[config.mk]
export PLATFORM = asap7
export DESIGN_NAME = cm0_irq_condition_flat
export DESIGN_NICKNAME = d
export VERILOG_FILES = /design/src/rtl/cm0_irq_condition_if.sv /design/src/rtl/cm0_irq_condition.sv /design/src/flat_wrapper.sv
export SDC_FILE = /design/constraint.sdc
export NUM_CORES = 1
export LEC_CHECK = 0
export BUFFER_PORTS_ARGS = -buffer_cell BUFx2_ASAP7_75t_R
export CORE_MARGIN = 2.5
export CORE_UTILIZATION = 40
export CORNER = TC
export DETAILED_ROUTE_END_ITERATION = 16
export PLACE_DENSITY = 0.74
export SLEW_MARGIN = 40
export SYNTH_ARGS = -nofsm -noshare
export SYNTH_HDL_FRONTEND = slang
export SYNTH_SLANG_ARGS = --single-unit
[constraint.sdc]
# times in ps, capacitances in fF
create_clock -name HCLK -period 400 [get_ports HCLK]
set_input_delay 20 -clock HCLK [delete_from_list [all_inputs] [get_ports HCLK]]
set_output_delay 20 -clock HCLK [all_outputs]
set_load 5 [all_outputs]
[src/rtl/cm0_irq_condition_if.sv]
// ---------------------------------------------------------------------------
// cm0_irq_condition_if
// Signal bundle between the interrupt sources/control and the conditioning
// front-end. The clock and reset stay outside as plain ports.
//   IRQIN   [NUM_IRQ-1:0]  asynchronous interrupt sources, active-high
//   NMIIN                  asynchronous NMI source, active-high
//   IRQMODE [NUM_IRQ-1:0]  0 = level, 1 = rising-edge (quasi-static)
//   IRQCLR  [NUM_IRQ-1:0]  single-cycle clear of pending/overflow (edge only)
//   IRQ     [31:0]         to core IRQ bus, bits >= NUM_IRQ tied 0
//   NMI                    to core NMI
//   IRQOVF  [NUM_IRQ-1:0]  sticky overflow flags
//   ANYREQ                 wake / clock-ungate request
// master = source/control side, slave = conditioning block.
// ---------------------------------------------------------------------------
interface cm0_irq_condition_if #(
    parameter int NUM_IRQ = 32
);
    logic [NUM_IRQ-1:0] IRQIN;
    logic               NMIIN;
    logic [NUM_IRQ-1:0] IRQMODE;
    logic [NUM_IRQ-1:0] IRQCLR;
    logic [31:0]        IRQ;
    logic               NMI;
    logic [NUM_IRQ-1:0] IRQOVF;
    logic               ANYREQ;

    modport master (
        output IRQIN, NMIIN, IRQMODE, IRQCLR,
        input  IRQ, NMI, IRQOVF, ANYREQ
    );

    modport slave (
        input  IRQIN, NMIIN, IRQMODE, IRQCLR,
        output IRQ, NMI, IRQOVF, ANYREQ
    );
endinterface

[src/rtl/cm0_irq_condition.sv]
// ---------------------------------------------------------------------------
// cm0_irq_condition
// Interrupt conditioning front-end for the Cortex-M0 integration level.
// Synchronises up to 32 asynchronous IRQ sources and NMI into HCLK, and in
// edge mode latches rising edges into per-channel pending bits with a sticky
// overflow flag.
// Ports:
//   HCLK     system clock, all state on the rising edge
//   HRESETn  asynchronous active-low reset
//   bus      cm0_irq_condition_if.slave (see interface header)
// The NUM_IRQ parameter must match the one the interface was built with.
// ---------------------------------------------------------------------------

// Plain N-flop synchroniser, reset to 0.
module cm0_irq_sync #(
    parameter int STAGES = 2
) (
    input  logic HCLK,
    input  logic HRESETn,
    input  logic d,
    output logic q
);
    logic [STAGES-1:0] sync;

    always_ff @(posedge HCLK or negedge HRESETn) begin
        if (!HRESETn) sync <= '0;
        else          sync <= {sync[STAGES-2:0], d};
    end

    assign q = sync[STAGES-1];
endmodule

// One interrupt channel: synchroniser, edge detector, pending and overflow.
module cm0_irq_channel #(
    parameter int SYNC_STAGES = 2
) (
    input  logic HCLK,
    input  logic HRESETn,
    input  logic irq_in,
    input  logic mode,
    input  logic clr,
    output logic irq,
    output logic ovf
);
    logic lvl;
    logic lvl_d;
    logic edge_det;
    logic pend;
    logic ovf_q;
    logic pend_nxt;
    logic ovf_nxt;

    cm0_irq_sync #(.STAGES(SYNC_STAGES)) u_sync (
        .HCLK    (HCLK),
        .HRESETn (HRESETn),
        .d       (irq_in),
        .q       (lvl)
    );

    // lvl_d tracks lvl in both modes, so switching level->edge while the
    // source is high never fabricates an edge.
    assign edge_det = lvl & ~lvl_d;

    always_comb begin
        pend_nxt = pend;
        ovf_nxt  = ovf_q;
        if (!mode) begin
            pend_nxt = 1'b0;
            ovf_nxt  = 1'b0;
        end else begin
            // A set beats a coincident clear so no edge is ever lost.
            if (edge_det)      pend_nxt = 1'b1;
            else if (clr)      pend_nxt = 1'b0;
            // Overflow only when the edge lands on an already pending,
            // uncleared channel; a clear otherwise wipes it.
            if (clr)                  ovf_nxt = 1'b0;
            else if (edge_det & pend) ovf_nxt = 1'b1;
        end
    end

    always_ff @(posedge HCLK or negedge HRESETn) begin
        if (!HRESETn) begin
            lvl_d <= 1'b0;
            pend  <= 1'b0;
            ovf_q <= 1'b0;
        end else begin
            lvl_d <= lvl;
            pend  <= pend_nxt;
            ovf_q <= ovf_nxt;
        end
    end

    assign irq = mode ? pend : lvl;
    assign ovf = ovf_q;
endmodule

module cm0_irq_condition #(
    parameter int NUM_IRQ     = 32,
    parameter int SYNC_STAGES = 2
) (
    input  logic                      HCLK,
    input  logic                      HRESETn,
    cm0_irq_condition_if.slave        bus
);
    logic [31:0]        irq_w;
    logic [NUM_IRQ-1:0] ovf_w;
    logic               nmi_w;

    for (genvar n = 0; n < 32; n++) begin : g_ch
        if (n < NUM_IRQ) begin : g_impl
            cm0_irq_channel #(.SYNC_STAGES(SYNC_STAGES)) u_ch (
                .HCLK    (HCLK),
                .HRESETn (HRESETn),
                .irq_in  (bus.IRQIN[n]),
                .mode    (bus.IRQMODE[n]),
                .clr     (bus.IRQCLR[n]),
                .irq     (irq_w[n]),
                .ovf     (ovf_w[n])
            );
        end else begin : g_tie
            assign irq_w[n] = 1'b0;
        end
    end

    // NMI is level-only: just the synchroniser.
    cm0_irq_sync #(.STAGES(SYNC_STAGES)) u_nmi_sync (
        .HCLK    (HCLK),
        .HRESETn (HRESETn),
        .d       (bus.NMIIN),
        .q       (nmi_w)
    );

    assign bus.IRQ    = irq_w;
    assign bus.NMI    = nmi_w;
    assign bus.IRQOVF = ovf_w;
    // Built only from flop outputs (and the quasi-static mode select), so
    // there is no asynchronous input-to-output path.
    assign bus.ANYREQ = (|irq_w) | nmi_w;
endmodule
[src/flat_wrapper.sv]
// flat-port wrapper written by rule: the top's interface ports become plain ports
module cm0_irq_condition_flat 
#(
    parameter int NUM_IRQ     = 32,
    parameter int SYNC_STAGES = 2
)
  (HCLK, HRESETn, bus_IRQIN, bus_NMIIN, bus_IRQMODE, bus_IRQCLR, bus_IRQ, bus_NMI, bus_IRQOVF, bus_ANYREQ);
  cm0_irq_condition_if #(.NUM_IRQ(NUM_IRQ)) bus_i ();
  input  logic HCLK;
  input  logic HRESETn;
  input wire logic [$bits(bus_i.IRQIN)-1:0] bus_IRQIN;
  input wire logic [$bits(bus_i.NMIIN)-1:0] bus_NMIIN;
  input wire logic [$bits(bus_i.IRQMODE)-1:0] bus_IRQMODE;
  input wire logic [$bits(bus_i.IRQCLR)-1:0] bus_IRQCLR;
  output wire logic [$bits(bus_i.IRQ)-1:0] bus_IRQ;
  output wire logic [$bits(bus_i.NMI)-1:0] bus_NMI;
  output wire logic [$bits(bus_i.IRQOVF)-1:0] bus_IRQOVF;
  output wire logic [$bits(bus_i.ANYREQ)-1:0] bus_ANYREQ;
  assign bus_i.IRQIN = bus_IRQIN;
  assign bus_i.NMIIN = bus_NMIIN;
  assign bus_i.IRQMODE = bus_IRQMODE;
  assign bus_i.IRQCLR = bus_IRQCLR;
  assign bus_IRQ = bus_i.IRQ;
  assign bus_NMI = bus_i.NMI;
  assign bus_IRQOVF = bus_i.IRQOVF;
  assign bus_ANYREQ = bus_i.ANYREQ;
  cm0_irq_condition #(.NUM_IRQ(NUM_IRQ), .SYNC_STAGES(SYNC_STAGES)) u_core (.HCLK(HCLK), .HRESETn(HRESETn), .bus(bus_i));
endmodule
After elaboration in Yosys (flattened, before gate mapping)
Index checks and enable logic that the tools add are counted.

cells by class
  equality and inequality tests = 64
  bitwise gates (word level) = 97
  mux-type cells = 224
  reduce and logical (&&, ||, !) cells = 1

operators with widths
  operator              number
  $mux W1               224
  $ne A3 B1 Y1 const B  64
  $and A1 B1 Y1         64
  $not A1 Y1            32
  $reduce_or A32 Y1     1
  $or A1 B1 Y1          1

storage, ports and cells
  bits of input ports = 99
  flip-flop bits (word level) = 162

Logic depth before layout (Yosys ltp)
Gate-level depths: netlist (run 1).

  depth after elaboration = 6
  gate-level depth with buffers = 5
  depth with buffers taken out = 5

By module
Synthesis (run 1) repeated with hierarchy kept, for this count alone.

unflattened totals
  cell total of the unflattened synthesis = 591
  area total of the unflattened synthesis = 94.376 sq um

by module, submodules not included
  module             area each (sq um)  seq. area each (sq um)  instances  cells each
  cm0_irq_channel    1.939              1.137                   32         13
  cm0_irq_sync       0.948              0.758                   33         5
  cm0_irq_condition  1.050              0.000                   1          10

Worst setup path after synthesis (run 1)
No wires, ideal clock.

  kind = register -> output
  start point = register u_core.g_ch[19].g_impl.u_ch.u_sync.sync[1]
  end point = output bus_ANYREQ
  data arrival time = 231.4 ps
  buffers on the path = 0
  stages on the path, launching flop included = 6
  path slack = 148.6 ps
  path through = DFFASRHQNx1 INVx3 OA21x2 OR4x1 OR5x1 OR4x1

on the way
  longest elaborated chain between the ends = 3

ends and longest elaborated chain
  item                                 RTL line                  source
  from (decl)                          cm0_irq_condition.sv:23   logic [STAGES-1:0] sync;
  from (signal assigned)               cm0_irq_condition.sv:27   else sync <= {sync[STAGES-2:0], d};
  $mux W1                              cm0_irq_condition.sv:93   assign irq = mode ? pend : lvl;
  net u_core.g_ch[19].g_impl.u_ch.irq  cm0_irq_condition.sv:42   output logic irq,
  $reduce_or A32 Y1                    cm0_irq_condition.sv:138  assign bus.ANYREQ = (|irq_w) | nmi_w;
  $or A1 B1 Y1                         cm0_irq_condition.sv:138
  to (decl)                            flat_wrapper.sv:18        output wire logic [$bits(bus_i.ANYREQ)-1:0] bus_ANYREQ;

The timed path passes the listed nets, and every way through them passes these cells.

Final worst setup path (run 1)
  start point = register u_core.g_ch[20].g_impl.u_ch.u_sync.sync[1]
  end point = output bus_ANYREQ

on the way
  longest elaborated chain between the ends = 3

ends and longest elaborated chain
  item                    RTL line
  from (decl)             cm0_irq_condition.sv:23
  from (signal assigned)  cm0_irq_condition.sv:27
  $mux W1                 cm0_irq_condition.sv:93
  $reduce_or A32 Y1       cm0_irq_condition.sv:138
  $or A1 B1 Y1            cm0_irq_condition.sv:138

No other way between the ends.

==> flow_summary.yaml, run 1 <==
run_status:
  run_status: "completed"
power_and_ir_drop:
  vdd_drop_max_mv: 3.479
  p_switching_mw: 0.2856
  part_of_the_total_power_dissipated_in_the_clock_network_pct: 42.5
  power_mw: 0.9478
  share_seq_of_total_power_pct: 39.4
  power.combinational.fraction_pct: 18.1
  switching_share_pct: 30.13
  powerDensity_nw_per_um2: 6741
  internal-power_mw: 0.6621
  leakage_power_nw: 94.90
drt:
  drt-m2-wl_um: 750
  route.detailed.drc: 0
  detailroute.via_count: 7170
  drt-pass1-iter-count: 4
  maxUsedRoutingLayer: "M5"
  initialDrtViolationCount: 214
  viasPerCell: 5.465
  m3RoutedLength_mm: 1.096
  drt-wirelength-per-cell_um: 1.700
  drtAntennaViolNets: 0
  route.final.wire_length_mm: 2.231
  m4RoutedLength_um: 241
sta:
  totalNegativeSetupSlack_ps: 0
  rsz_0062_raised_after_global_routing: "false"
  period_minus_slack_ps: 362.2
  worst_clock_skew_ps: 5.660
  timing.fmax_ghz: 2.761
  final_max_slew_viol_count: 0
  timing.final.setup_violations: 0
  tightestPinTransition_ps: 85.57
  final_hold_viol_count: 0
  max-slew-margin-rel_pct: 73.26
  finalHoldWorstSlack_ps: 4.248
  timing.final.crit_share_pct: 90.54
floorplan:
  row_count: 56
  die_area_sq_um: 414.5
  design.core.area_sq_um: 231.1
  num_io_pins: 165
  floorplan.initialDensity_pct: 40.84
  fp.dieW_um: 20.36
  die_y_um: 20.36
synth:
  synthesis.area_per_instance_sq_um: 0.1591
  cell_area_after_synthesis_sq_um: 94.36
  ys.warnings.count: 1
  synthCells: 593
  synth_seq_area_share_pct: 65.08
  postSynthRegisterBits: 162
  synth.lib_cells_used.distinct: 16
global_routing:
  grt_max_degree: 35
  grt_overflow: 0
  wire_length_of_the_first_global_routing_pass_mm: 3.233
  global_route.usage.total_pct: 6.102
  grt_pass1_vias: 6366
cells_and_area:
  n_antenna_cell: 0
  syn_to_final_growth_pct: 49.01
  postLayoutCellArea_sq_um: 140.6
  finish.net_count: 1287
  drive_gt1_share_pct: 52.50
  finalCoreUtilization_pct: 60.85
  layout_fillers: 1060
placed_design:
  postPlaceCellArea_sq_um: 113.0
  globalplace.congestion: 0.5670
  post-dp-hpwl_mm: 1.519
  i_o_buffers: 164
worst_setup_path:
  critPathKind: "reg2out"
  startpoint_type: "flop"
  critical_path_required_ps: 380
  worst_ep_arrival_time_ps: 342
  timing.critical_path.fanout_max: 4
  endpoint_kind: "output pin"
clocking:
  clock_path_buffers: 2
  cts.clk_slew.worst_paths_ps: 18
  clock_latency_ps: 84
  buffer_cell_driving_the_clock_tree_root: "BUFx4_ASAP7_75t_R"
  cts_made_buffers: 17
  clock_sinks: 162
  cts_resized: 0
  tritoncts_clock_tree: "done"
  clock_tree.htree_level_count: 4
min_path:
  hp-class: "in2reg"
run:
  timing.max_cap.violations: 0
-- layer usage --
layer / GRT usage, % / vias to the layer above
M1: - / 2802
M4: 2.980 / 105
M5: 2.787 / 0
M7: 0 / -
M3: 11.91 / 430
M2: 12.39 / 3833
M6: 0 / 0
-- registers in the layout (all words and copies together) (netlist names) --
register and count:
u_core.g_ch.g_impl.u_ch.pend 32, u_core.g_ch.g_impl.u_ch.lvl_d 32, u_core.g_ch.g_impl.u_ch.ovf 32, u_core.u_nmi_sync.sync 2, u_core.g_ch.g_impl.u_ch.u_sync.sync 64
-- path summary, 6_finish.rpt --
path	start	to	slack, ps	cells after the start
worst min-delay path	bus_IRQCLR[3]	u_core.g_ch[3].g_impl.u_ch.ovf	4	5
worst max-delay path	u_core.g_ch[20].g_impl.u_ch.u_sync.sync[1]	bus_ANYREQ	38	6
max in group asynchronous	HRESETn	u_core.g_ch[27].g_impl.u_ch.u_sync.sync[1]	252	7
worst min register to register	u_core.g_ch[3].g_impl.u_ch.u_sync.sync[0]	u_core.g_ch[3].g_impl.u_ch.u_sync.sync[1]	41	1
min in group asynchronous	HRESETn	u_core.g_ch[16].g_impl.u_ch.u_sync.sync[0]	12	5
worst max register to register	u_core.g_ch[23].g_impl.u_ch.u_sync.sync[1]	u_core.g_ch[23].g_impl.u_ch.pend	238	4
-- power by group through the flow --
stage / Combinational [mW] / Sequential [mW] / Clock [mW]
6_report: 0.172 / 0.374 / 0.402
5_1_grt: 0.181 / 0.374 / 0.424
4_1_cts: 0.153 / 0.374 / 0.409
3_5_place_dp: 0.119 / 0.381 / 0
3_3_place_gp: 0.116 / 0.381 / 0
2_1_floorplan: 0.0787 / 0.380 / 0
-- Yosys cell counts (all sizes together) --
cell type	instances	area share, %
INV	163	8.0
DFFASRHQN	162	65
BUF	64	4.9
AND2	32	3.0
AND3	32	3.0
NAND2	32	3.0
OA211	32	4.0
OA21	32	3.5
AO22	31	4.3
OR4	8	0.87
OR3	2	0.19
OAI22	1	0.15
OR5	1	0.12
TIEHI	1	0.046
-- kinds of logic (layout without fill, tap and decap cells) --
kind of cell | after synthesis | in the layout | share of synthesized area, %
AOI/OAI and AO/OA | 96 | 96 | 11.88
buffers and inverters | 227 | 673 | 12.92
DFF | 162 | 162 | 65.08
other | 1 | 162 | 0.04635
and+or+nand+nor | 107 | 107 | 10.07
-- what timing repair did --
item	CTS	global route
setup buffers	0	0
hold endpoints to repair	233	61
hold buffers	202	107
-- worst max-delay path: stages (launching register included) --
cell and delay, ps:
DFFASRHQNx1_ASAP7_75t_R 62, INVx3_ASAP7_75t_R 12, OA21x2_ASAP7_75t_R 26, OR4x1_ASAP7_75t_R 37, OR5x1_ASAP7_75t_R 49, OR4x1_ASAP7_75t_R 41, BUFx2_ASAP7_75t_R 30
-- per-stage QoR --
stage | worst slack [ps] | cells
final | 37.85 | 1312
after global routing | 23.33 | 1312
after CTS | 31.28 | 1205
after detailed placement | 123.9 | 972
after global placement | 124.3 | 970
after floorplan | 148.6 | 754
-- layout make-up --
| cell class | count | area (sq um) | share of cell area (%) |
|---|---|---|---|
| flip-flops and latches | 162 | 61.41 | 43.67 |
| repair buffers | 479 | 35.56 | 25.29 |
| multi-input cells | 203 | 20.72 | 14.73 |
| inverters | 163 | 7.523 | 5.350 |
| tie cells | 162 | 7.086 | 5.039 |
| clock buffers | 21 | 3.922 | 2.789 |
| well taps | 112 | 3.266 | 2.323 |
| clock inverters | 10 | 1.123 | 0.7984 |
-- cell usage in the layout, fill, tap and decap left out --
cell,count
AND3x1_ASAP7_75t_R,32
DFFASRHQNx1_ASAP7_75t_R,162
OR5x1_ASAP7_75t_R,1
INVx4_ASAP7_75t_R,2
OA21x2_ASAP7_75t_R,32
INVx3_ASAP7_75t_R,7
BUFx2_ASAP7_75t_R,474
INVx1_ASAP7_75t_R,139
TIEHIx1_ASAP7_75t_R,162
AND2x2_ASAP7_75t_R,32
OR4x1_ASAP7_75t_R,8
INVx6_ASAP7_75t_R,2
BUFx16f_ASAP7_75t_R,2
INVx2_ASAP7_75t_R,21
BUFx3_ASAP7_75t_R,3
OA211x2_ASAP7_75t_R,32
BUFx10_ASAP7_75t_R,18
OAI22x1_ASAP7_75t_R,1
BUFx4_ASAP7_75t_R,2
INVx5_ASAP7_75t_R,1
CKINVDCx5p33_ASAP7_75t_R,1
AO22x1_ASAP7_75t_R,31
BUFx6f_ASAP7_75t_R,1
NAND2x1_ASAP7_75t_R,32
OR3x1_ASAP7_75t_R,2
(Power assumes the default switching activity.)
==> inputs of run 2 (changes only) <==
--- a/config.mk
+++ b/config.mk
@@ -5,12 +5,13 @@
 export SDC_FILE = /design/constraint.sdc
 export NUM_CORES = 1
 export LEC_CHECK = 0
+export ABC_AREA = 1
 export BUFFER_PORTS_ARGS = -buffer_cell BUFx2_ASAP7_75t_R
 export CORE_MARGIN = 2.5
 export CORE_UTILIZATION = 40
 export CORNER = TC
 export DETAILED_ROUTE_END_ITERATION = 16
-export PLACE_DENSITY = 0.74
+export PLACE_DENSITY_LB_ADDON = 0.15
 export SLEW_MARGIN = 40
 export SYNTH_ARGS = -nofsm -noshare
 export SYNTH_HDL_FRONTEND = slang
==> run 2 against run 1 <==
Compared with the run above:
- final cell count is 8.8% higher
- setup slack gained 46 ps
- combinational power up 6%
- non-clock buffer count rose by 42
- via count up 4.6%
- sequential cell count unchanged
- sequential power about the same
- largest cell class unchanged
- highest routed layer unchanged
==> flow_summary.yaml, run 2 <==
power_and_ir_drop:
  power_mw: 0.9882
  leakage_power_nw: 100.3
  powerDensity_nw_per_um2: 6649
  vdd_drop_max_mv: 2.753
drt:
  drt-wirelength-per-cell_um: 1.535
  detailroute.via_count: 7499
  initialDrtViolationCount: 182
  drtAntennaViolNets: 0
  m3RoutedLength_mm: 1.068
  viasPerCell: 5.255
  m4RoutedLength_um: 234
  route.final.wire_length_mm: 2.191
  route.detailed.drc: 0
  drt-pass1-iter-count: 6
  drt-m2-wl_um: 739
synth:
  synthCells: 663
  synthArstFlopShare_pct: 100.0
  netlist_top_cells_count: "194 x INVx1_ASAP7_75t_R, 162 x DFFASRHQNx1_ASAP7_75t_R, 64 x BUFx2_ASAP7_75t_R, 46 x NOR2x1_ASAP7_75t_R, 35 x NAND2x1_ASAP7_75t_R"
  synth-main-ff-cell: "DFFASRHQNx1_ASAP7_75t_R"
  synth_seq_area_share_pct: 61.98
  yosys.area.top_type: "DFFASRHQNx1_ASAP7_75t_R"
  cell_area_after_synthesis_sq_um: 99.09
  synth.lib_cells_used.distinct: 21
  synthesis.area_per_instance_sq_um: 0.1495
  synth.area.top_cells: "DFFASRHQNx1_ASAP7_75t_R 62%, INVx1_ASAP7_75t_R 8.6%, BUFx2_ASAP7_75t_R 4.7%, NOR2x1_ASAP7_75t_R 4.1%, AO32x1_ASAP7_75t_R 3.8%"
  synth.most_common_cell: "INVx1_ASAP7_75t_R"
  ys.warnings.count: 1
  netlist.area_leader.share_pct: 61.98
  postSynthRegisterBits: 162
run:
  timing.max_cap.violations: 0
clocking:
  clock_latency_ps: 85
  clock_sinks: 162
  cts.hold.buffers_added: 215
  clock_tree.htree_level_count: 4
  cts.clk_slew.worst_paths_ps: 18
  tritoncts_clock_tree: "done"
  buffer_cell_driving_the_clock_tree_root: "BUFx4_ASAP7_75t_R"
  cts_resized: 0
  clock_path_buffers: 2
  postCtsSetupBuffers: 0
  cts_made_buffers: 17
global_routing:
  wire_length_of_the_first_global_routing_pass_mm: 3.195
  grt_pass1_vias: 6595
  grt_overflow: 0
  global_route.usage.total_pct: 5.753
  grt_max_degree: 73
worst_setup_path:
  r2r_setup_slack_ps: 225
  worst_ep_arrival_time_ps: 296
  r2r_end: "u_core.g_ch[8].g_impl.u_ch.ovf"
  worstRegToRegCells: 4
  critical_path_required_ps: 380
  source_of_the_worst_register_to_register_timing_path: "u_core.g_ch[8].g_impl.u_ch.u_sync.sync[1]"
  startpoint_type: "flop"
  endpoint_kind: "output pin"
  timing.critical_path.fanout_max: 2
  critPathKind: "reg2out"
cells_and_area:
  drive_gt1_share_pct: 48.51
  layout.cells.most_common_list: "519 x BUFx2_ASAP7_75t_R, 194 x INVx1_ASAP7_75t_R, 162 x DFFASRHQNx1_ASAP7_75t_R, 162 x TIEHIx1_ASAP7_75t_R, 46 x NOR2x1_ASAP7_75t_R"
  layoutNonFillerInstCount: 1427
  finish.net_count: 1399
  syn_to_final_growth_pct: 49.98
  n_antenna_cell: 0
  most_frequent_standard_cell_in_the_layout_excluding_fill_and_tap_cells: "BUFx2_ASAP7_75t_R"
  largest_register: "u_core.g_ch.g_impl.u_ch.u_sync.sync"
  number_of_flip_flops_under_the_largest_register_name: 64
placed_design:
  i_o_buffers: 164
  dpl.cell_count: 1040
  dp_worst_setup_slack_ps: 167.9
  post-dp-hpwl_mm: 1.514
  globalplace.congestion: 0.5306
sta:
  timing.final.crit_share_pct: 79.12
  tightestPinTransition_ps: 181.8
  timing.fmax_ghz: 3.160
  final_max_slew_viol_count: 0
  final_hold_viol_count: 0
  rsz_0062_raised_after_global_routing: "false"
  finalHoldWorstSlack_ps: 3.340
  period_minus_slack_ps: 316.5
  worst_clock_skew_ps: 5.544
  totalNegativeSetupSlack_ps: 0
  fin_ws_ps: 83.52
  timing.final.setup_violations: 0
  max-slew-margin-rel_pct: 43.18
floorplan:
  num_io_pins: 165
  die_y_um: 20.74
  floorplan.initialDensity_pct: 41.11
  die_area_sq_um: 430.1
  design.core.area_sq_um: 241.0
  fp.dieW_um: 20.74
  row_count: 57
min_path:
  hp-class: "in2async"
run_status:
  run_status: "completed"
run 2: cell count changes after synthesis, sizes merged, moves of 5 or more:
cell	delta
INV	+47
OA21	-23
AO32	+32
AO22	-31
OA211	-5
NOR2	+63
NAND2	+8
OR4	-8
AND2	-22
run 2: area by class of cell:
cell class / count / area [sq um]
Timing Repair Buffer: 521 / 38.16
Sequential cell: 162 / 61.41
Clock buffer: 20 / 3.849
Fill cell: 1290 / 92.39
Inverter: 210 / 9.448
Tap cell: 114 / 3.324
Clock inverter: 12 / 1.823
Multi-Input combinational cell: 226 / 23.52
Tie cell: 162 / 7.086
run 2: routing by layer:
metal	vias to the layer above	track usage (%)	share of wire, %
M1	3045	-	-
M2	3967	11.14	34
M3	358	11.09	49
M4	129	3.064	11
M5	0	3.150	6.8
M6	0	0	0
M7	-	0	0
run 2: kinds of logic after synthesis:
group,after synthesis,share of synthesized area [%]
simple gates,150,14.83
compound gates,76,8.902
other cells,1,0.04414
flops,162,61.98
buf+inv,274,14.24
run 2: worst max-delay path by stage:
stage / start / end / slack (ps) / depth (start not counted)
after detailed placement: u_core.g_ch[8].g_impl.u_ch.u_sync.sync[1] / bus_ANYREQ / 168 / 8
after global placement: u_core.g_ch[14].g_impl.u_ch.pend / bus_ANYREQ / 168 / 8
final: u_core.g_ch[14].g_impl.u_ch.pend / bus_ANYREQ / 84 / 8
after floorplan: u_core.g_ch[8].g_impl.u_ch.u_sync.sync[1] / bus_ANYREQ / 198 / 7
after global routing: u_core.g_ch[8].g_impl.u_ch.u_sync.sync[1] / bus_ANYREQ / 64 / 8
after CTS: u_core.g_ch[6].g_impl.u_ch.pend / bus_ANYREQ / 74 / 8
run 2: report_power, final:
part / internal (mW) / switching, mW
clock: 0.219 / 0.210
sequential: 0.364 / 0.0121
combinational: 0.0872 / 0.0955
total: 0.670 / 0.318
run 2: critical path, cell delays in order, from the launching register on:
cell and delay, ps:
DFFASRHQNx1_ASAP7_75t_R 70, NOR2x2_ASAP7_75t_R 16, NOR2x1_ASAP7_75t_R 14, NAND2x1_ASAP7_75t_R 17, NOR2x1_ASAP7_75t_R 16, NAND2x1_ASAP7_75t_R 16
NOR2x1_ASAP7_75t_R 16, NAND3x1_ASAP7_75t_R 14, BUFx2_ASAP7_75t_R 30
run 2: stage by stage:
stage	area [sq um]	util, %
6_report	148.6	61.66
5_1_grt	148.6	61.66
4_1_cts	138.4	57.43
3_5_place_dp	117.1	48.57
3_3_place_gp	117.1	48.57
2_1_floorplan	106.1	-
